===== src/rtl/mem_arbiter_pkg.sv =====
// Shared types for the memory arbiter slice: opaque request/response payloads,
// arbiter state encoding and the grant-selection helper.
// Combinational helpers only; no storage and no flow control live here.
package mem_arbiter_pkg;

  // Payloads pass through the arbiter untouched; fields exist for the producers/consumers.
  typedef struct packed {
    logic [31:0] addr;
    logic [31:0] wdata;
    logic [3:0]  wstrb;
    logic        we;
  } memreq;

  typedef struct packed {
    logic [31:0] rdata;
    logic        err;
  } memresp;

  typedef enum logic [1:0] {
    IDLE       = 2'd0,
    BUSY_FETCH = 2'd1,
    BUSY_MEM   = 2'd2
  } arb_state_e;

  // Returns 1 when the data (mem) side should be granted.
  // Under contention: fixed priority picks mem; round-robin picks whichever
  // side did not win the previous contended decision.
  function automatic logic pick_mem(input logic fetch_vld,
                                    input logic mem_vld,
                                    input logic rr_en,
                                    input logic mem_won_last);
    if (fetch_vld && mem_vld) begin
      return rr_en ? !mem_won_last : 1'b1;
    end
    return mem_vld;
  endfunction

endpackage


===== src/rtl/mem_arbiter_req.sv =====
// req_slot: one-entry holding register for an upstream request, with overflow flag.
// Latency: loaded value visible the cycle after the load pulse.
// Backpressure: none; a load while occupied (or while the side is outstanding) is dropped and flagged.
// Ports: load/load_dat capture a request, clr empties the slot, busy marks the side as
//        outstanding downstream, vld/dat present the held request, overflow flags a dropped load.
module req_slot
  import mem_arbiter_pkg::*;
(
  input  logic  clk,
  input  logic  rstn,
  input  logic  load,
  input  memreq load_dat,
  input  logic  clr,
  input  logic  busy,
  output logic  vld,
  output memreq dat,
  output logic  overflow
);

  // A side may only have one request in flight, whether it is still held here
  // or already issued downstream.
  assign overflow = load & (vld | busy);

  always_ff @(posedge clk or negedge rstn) begin
    if (!rstn) begin
      vld <= 1'b0;
      dat <= '0;
    end else begin
      // Load and clear never coincide usefully: a load with vld set is an overflow.
      if (load && !overflow) begin
        vld <= 1'b1;
        dat <= load_dat;
      end else if (clr) begin
        vld <= 1'b0;
      end
    end
  end

endmodule


===== src/rtl/mem_arbiter.sv =====
// mem_arbiter: merges fetch and data memory ports onto one downstream memory port.
// Latency: request pulse -> bus request 2 cycles; bus response -> upstream response 1 cycle.
// Backpressure: none (pulse handshakes); one request buffered per side, extra requests dropped and flagged.
// Ports: fetch_* and mem_* are the upstream request/response pairs, bus_* the downstream pair,
//        protocol_error is a sticky flag for an upstream request made while that side was busy.
module mem_arbiter
  import mem_arbiter_pkg::*;
#(
  parameter int ROUND_ROBIN = 0
) (
  input  logic   clk,
  input  logic   rstn,
  input  logic   fetch_request_enable,
  input  memreq  fetch_request,
  output logic   fetch_response_enable,
  output memresp fetch_response,
  input  logic   mem_request_enable,
  input  memreq  mem_request,
  output logic   mem_response_enable,
  output memresp mem_response,
  output logic   bus_request_enable,
  output memreq  bus_request,
  input  logic   bus_response_enable,
  input  memresp bus_response,
  output logic   protocol_error
);

  localparam logic RR_EN = (ROUND_ROBIN != 0);

  arb_state_e state_q, state_d;

  logic  fetch_vld, mem_vld;
  logic  fetch_ovf, mem_ovf;
  memreq fetch_dat, mem_dat;
  logic  grant, grant_mem;
  logic  arb_window;
  // Side that won the most recent contended grant; reset = fetch, so mem wins first.
  logic  mem_won_last;

  req_slot u_fetch_slot (
    .clk      (clk),
    .rstn     (rstn),
    .load     (fetch_request_enable),
    .load_dat (fetch_request),
    .clr      (grant & ~grant_mem),
    .busy     (state_q == BUSY_FETCH),
    .vld      (fetch_vld),
    .dat      (fetch_dat),
    .overflow (fetch_ovf)
  );

  req_slot u_mem_slot (
    .clk      (clk),
    .rstn     (rstn),
    .load     (mem_request_enable),
    .load_dat (mem_request),
    .clr      (grant & grant_mem),
    .busy     (state_q == BUSY_MEM),
    .vld      (mem_vld),
    .dat      (mem_dat),
    .overflow (mem_ovf)
  );

  always_ff @(posedge clk or negedge rstn) begin
    if (!rstn) begin
      state_q <= IDLE;
    end else begin
      state_q <= state_d;
    end
  end

  // The bus is free either when idle or in the cycle its response arrives;
  // in the latter case a held request is issued back-to-back.
  always_comb begin
    state_d    = state_q;
    grant      = 1'b0;
    grant_mem  = 1'b0;
    arb_window = 1'b0;
    case (state_q)
      IDLE:                 arb_window = 1'b1;
      BUSY_FETCH, BUSY_MEM: arb_window = bus_response_enable;
      default:              arb_window = 1'b1;
    endcase
    if (arb_window) begin
      if (fetch_vld || mem_vld) begin
        grant     = 1'b1;
        grant_mem = pick_mem(fetch_vld, mem_vld, RR_EN, mem_won_last);
        state_d   = grant_mem ? BUSY_MEM : BUSY_FETCH;
      end else begin
        state_d   = IDLE;
      end
    end
  end

  always_ff @(posedge clk or negedge rstn) begin
    if (!rstn) begin
      bus_request_enable    <= 1'b0;
      bus_request           <= '0;
      fetch_response_enable <= 1'b0;
      fetch_response        <= '0;
      mem_response_enable   <= 1'b0;
      mem_response          <= '0;
      protocol_error        <= 1'b0;
      mem_won_last          <= 1'b0;
    end else begin
      bus_request_enable <= grant;
      if (grant) begin
        bus_request <= grant_mem ? mem_dat : fetch_dat;
      end
      // The pointer only moves on contended decisions, so simultaneous pairs
      // alternate their leader from one round to the next.
      if (grant && fetch_vld && mem_vld) begin
        mem_won_last <= grant_mem;
      end

      // A response with no owner (IDLE) is discarded.
      fetch_response_enable <= bus_response_enable && (state_q == BUSY_FETCH);
      if (bus_response_enable && (state_q == BUSY_FETCH)) begin
        fetch_response <= bus_response;
      end
      mem_response_enable <= bus_response_enable && (state_q == BUSY_MEM);
      if (bus_response_enable && (state_q == BUSY_MEM)) begin
        mem_response <= bus_response;
      end

      if (fetch_ovf || mem_ovf) begin
        protocol_error <= 1'b1;
      end
    end
  end

endmodule


===== config.mk =====
export PLATFORM = asap7
export DESIGN_NAME = mem_arbiter
export DESIGN_NICKNAME = d
export VERILOG_FILES = /design/src/rtl/mem_arbiter_pkg.sv /design/src/rtl/mem_arbiter_req.sv /design/src/rtl/mem_arbiter.sv
export SDC_FILE = /design/constraint.sdc
export NUM_CORES = 1
export LEC_CHECK = 0
export BUFFER_PORTS_ARGS = -buffer_cell BUFx2_ASAP7_75t_R
export CORE_UTILIZATION = 40
export CORNER = BC
export CTS_BUF_LIST = BUFx4_ASAP7_75t_R BUFx8_ASAP7_75t_R BUFx16f_ASAP7_75t_R
export DETAILED_ROUTE_END_ITERATION = 8
export PLACE_DENSITY_LB_ADDON = 0.08
export SLEW_MARGIN = 20
export SYNTH_ARGS = -nofsm -noshare
export SYNTH_HDL_FRONTEND = slang
export SYNTH_HIERARCHICAL = 1
export SYNTH_MINIMUM_KEEP_SIZE = 0
export SYNTH_SLANG_ARGS = --single-unit

===== constraint.sdc =====
# times in ps, capacitances in fF
create_clock -name clk -period 230 [get_ports clk]
set_input_delay 23 -clock clk [delete_from_list [all_inputs] [get_ports clk]]
set_output_delay 23 -clock clk [all_outputs]
set_load 0.5 [all_outputs]

==> impl_metrics.tcl <==
set metrics [dict create \
    start_kind "flop" \
    status "finished clean" \
    p_comb_share_pct 51.5 \
    yosysSeqAreaShare_pct 52.2 \
    numCtsBuffers 17 \
    wl_m3_mm 2.80 \
    num_rows 83 \
    final_common_cell "BUFx2" \
    cellPowerDensity_nw_per_um2 36300 \
    finalHoldViolations 0 \
    globalplace.congestion 0.547 \
    whs_path_depth 5 \
    dr.first_iter.drc_count 409 \
    clock_skew_ps 5.96 \
    arrival_ps 261 \
    ys_warn_count 34 \
    port_buffers 314 \
    r2r_cells 7 \
    clkPwrFrac_pct 14.5 \
    crit_family "buffers and inverters" \
    slew_headroom_pct 51.9 \
    crit_chain "INVx2 > AND2x2 > INVx2 > BUFx3 > AND4x1 > BUFx2 > AO21x2" \
    cts_root_buffer "BUFx8" \
    p_seq_share_pct 34.1 \
    cts_tree "built" \
    layout_worst_path_cycle_share_pct 91.5 \
    cp.depth 7 \
    worst_path_largest_cell_delay_ps 54 \
    wl_per_cell_um 2.28 \
    final_core_util_pct 54.2 \
    cp.buffers_inverters 4 \
    setup_viol 0 \
    avgSynthCellArea_sq_um 0.145 \
    postCtsHoldBufs 396 \
    initial_utilization_pct 40.4 \
    required_ps 280 \
    yosysUniqueCellTypes 27 \
    fin_setup_tns_ps 0 \
    cp_max_fo 18 \
    p_leak_nw 128 \
    dieArea_sq_um 604 \
    io_pins 315 \
    path_clk_slew_ps 17 \
    worst-slew-pin-transition_ps 154 \
    hp-class "input pin to flop" \
    grt_max_degree 71 \
    most-common-layout-cells "713 x BUFx2, 283 x INVx1, 281 x DFFASRHQNx1, 281 x TIEHIx1, 203 x AND4x1" \
    avgViaCountPerCell 6.72 \
    cp-end-kind "flop" \
    vias 16900 \
    first_global_vias 16000 \
    fp.dieH_um 24.6 \
    grt_pass1_wl_mm 8.84 \
    wl_m2_mm 2.20 \
    gr-usage-all-layers_pct 11.3 \
    p_sw_mw 3.81 \
    synth-seq-cells 281 \
    worstSkewPairLatency_ps 67 \
    internal_power_mw 6.12 \
    drv_slew 0 \
    firstDrtPassIters 4 \
    ir_drop_uv 12900 \
    drc 0 \
    wirelength_mm 5.73 \
    nets 2514 \
    synthCells 1405 \
    crit_slowest_cell "DFFASRHQNx1" \
    syn-cell-area_sq_um 204 \
    die_w_um 24.6 \
    overflow 0 \
    clk_path_buf_depth 3 \
    cts_setup_buffers 0 \
    route.m4.wl_um 530 \
    cts_num_sinks 281 \
    area_growth_syn_to_layout_pct 34.2 \
    num_antenna_cells 0 \
    critPathMostFrequentCell "INVx2" \
    ant_nets 0 \
    cts-resized-gates 0 \
    crit_type "flop to flop" \
    sw_frac_of_total_pct 38.4 \
    fin_crit_ps 210 \
    maxCapViolCount 0 \
    h-tree-depth 1 \
    fmax_ghz 4.75 \
    final_layout_size_suffix_gt1_share_pct 43.4 \
    design.core.area_sq_um 505 \
    dp_hpwl_mm 3.73 \
    rsz0062_at_grt "no" \
]
[layer usage]
layer	track usage (%)	vias up	share of wire (%)
M1	-	6223	-
M2	26.6	9396	38
M3	23.1	1075	49
M4	2.93	205	9.3
M5	2.69	2	3.5
M6	0.0102	0	0
M7	0	-	0
[sequential cells by signal, summed over array words and instances (netlist names)]
name                   flops
bus_request               69
u_fetch_slot/dat          69
u_mem_slot/dat            69
fetch_response            33
mem_response              33
state_q                    2
bus_request_enable         1
fetch_response_enable      1
mem_response_enable        1
protocol_error             1
u_fetch_slot/vld           1
u_mem_slot/vld             1
[worst register-to-register path, stage by stage, from the launching register on]
cell and delay, ps:
DFFASRHQNx1 54, INVx2 9, AND2x2 19, INVx2 27, BUFx3 35, AND4x1 27, BUFx2 13, AO21x2 11
[area by class of cell]
cell class	count	area (sq um)
Tap cell	166	4.84
Fill cell	2771	231
Clock inverter	4	0.335
Tie cell	281	12.3
Timing Repair Buffer	765	58.6
Clock buffer	26	6.37
Sequential cell	281	107
Inverter	289	12.8
Multi-Input combinational cell	703	71.9
[through the flow]
step,power (mW),instances,area (sq um),hold WS [ps],setup slack (ps)
final,9.93,2515,274,2.03,19.6
after global routing,10.3,2515,274,0.199,13.1
after CTS,9.95,2511,273,0.0236,19.4
after detailed placement,8.36,2085,238,36.9,36.4
after global placement,8.33,2085,238,37.6,37.9
after floorplan,7.55,1683,216,6.10,33.9
[path summary, 6_finish.rpt]
path                                   from                   to  slack (ps)
min                        fetch_request[5]  u_fetch_slot/dat[5]           2
max in group asynchronous              rstn       u_mem_slot/vld         161
max                              state_q[0]  u_fetch_slot/dat[1]          20
min in group asynchronous              rstn   fetch_response[20]           6
min reg2reg                 bus_request[14]      bus_request[14]          39
max reg2reg                      state_q[0]  u_fetch_slot/dat[1]          20
[cells in the mapped netlist (all sizes together)]
| library cell | number | area share, % |
|---|---|---|
| OA22 | 1 | 0.072 |
| DFFASRHQN | 281 | 52 |
| AO21 | 203 | 9.7 |
| OAI22 | 69 | 4.9 |
| TIEHI | 3 | 0.064 |
| OR3 | 5 | 0.21 |
| NAND2 | 138 | 5.9 |
| OR4 | 1 | 0.050 |
| AND3 | 1 | 0.043 |
| AND2 | 3 | 0.13 |
| NOR2 | 1 | 0.072 |
| INV | 289 | 6.3 |
| OAI21 | 2 | 0.11 |
| AO32 | 1 | 0.057 |
| BUF | 129 | 6.2 |
| OA21 | 72 | 3.6 |
| AO22 | 1 | 0.064 |
| AND4 | 203 | 10 |
| XNOR2 | 1 | 0.086 |
| OR2 | 1 | 0.043 |
[power groups by stage]
stage                     combinational (mW)  clock, mW  sequential, mW
after floorplan                         4.18          0            3.36
after global placement                  4.92          0            3.42
after detailed placement                4.93          0            3.42
after CTS                               5.12       1.45            3.38
after global routing                    5.36       1.50            3.42
final                                   5.11       1.44            3.38
[cells by family (layout without fill, tap and decap cells)]
group,count (synthesis),after routing,share of synthesized area (%)
buf+inv,418,1084,12.4
xor+xnor,1,1,0.0858
flops,281,281,52.2
compound gates,349,349,18.5
other cells,3,281,0.0644
simple gates,353,353,16.6
Power figures use the tool's default switching activity.
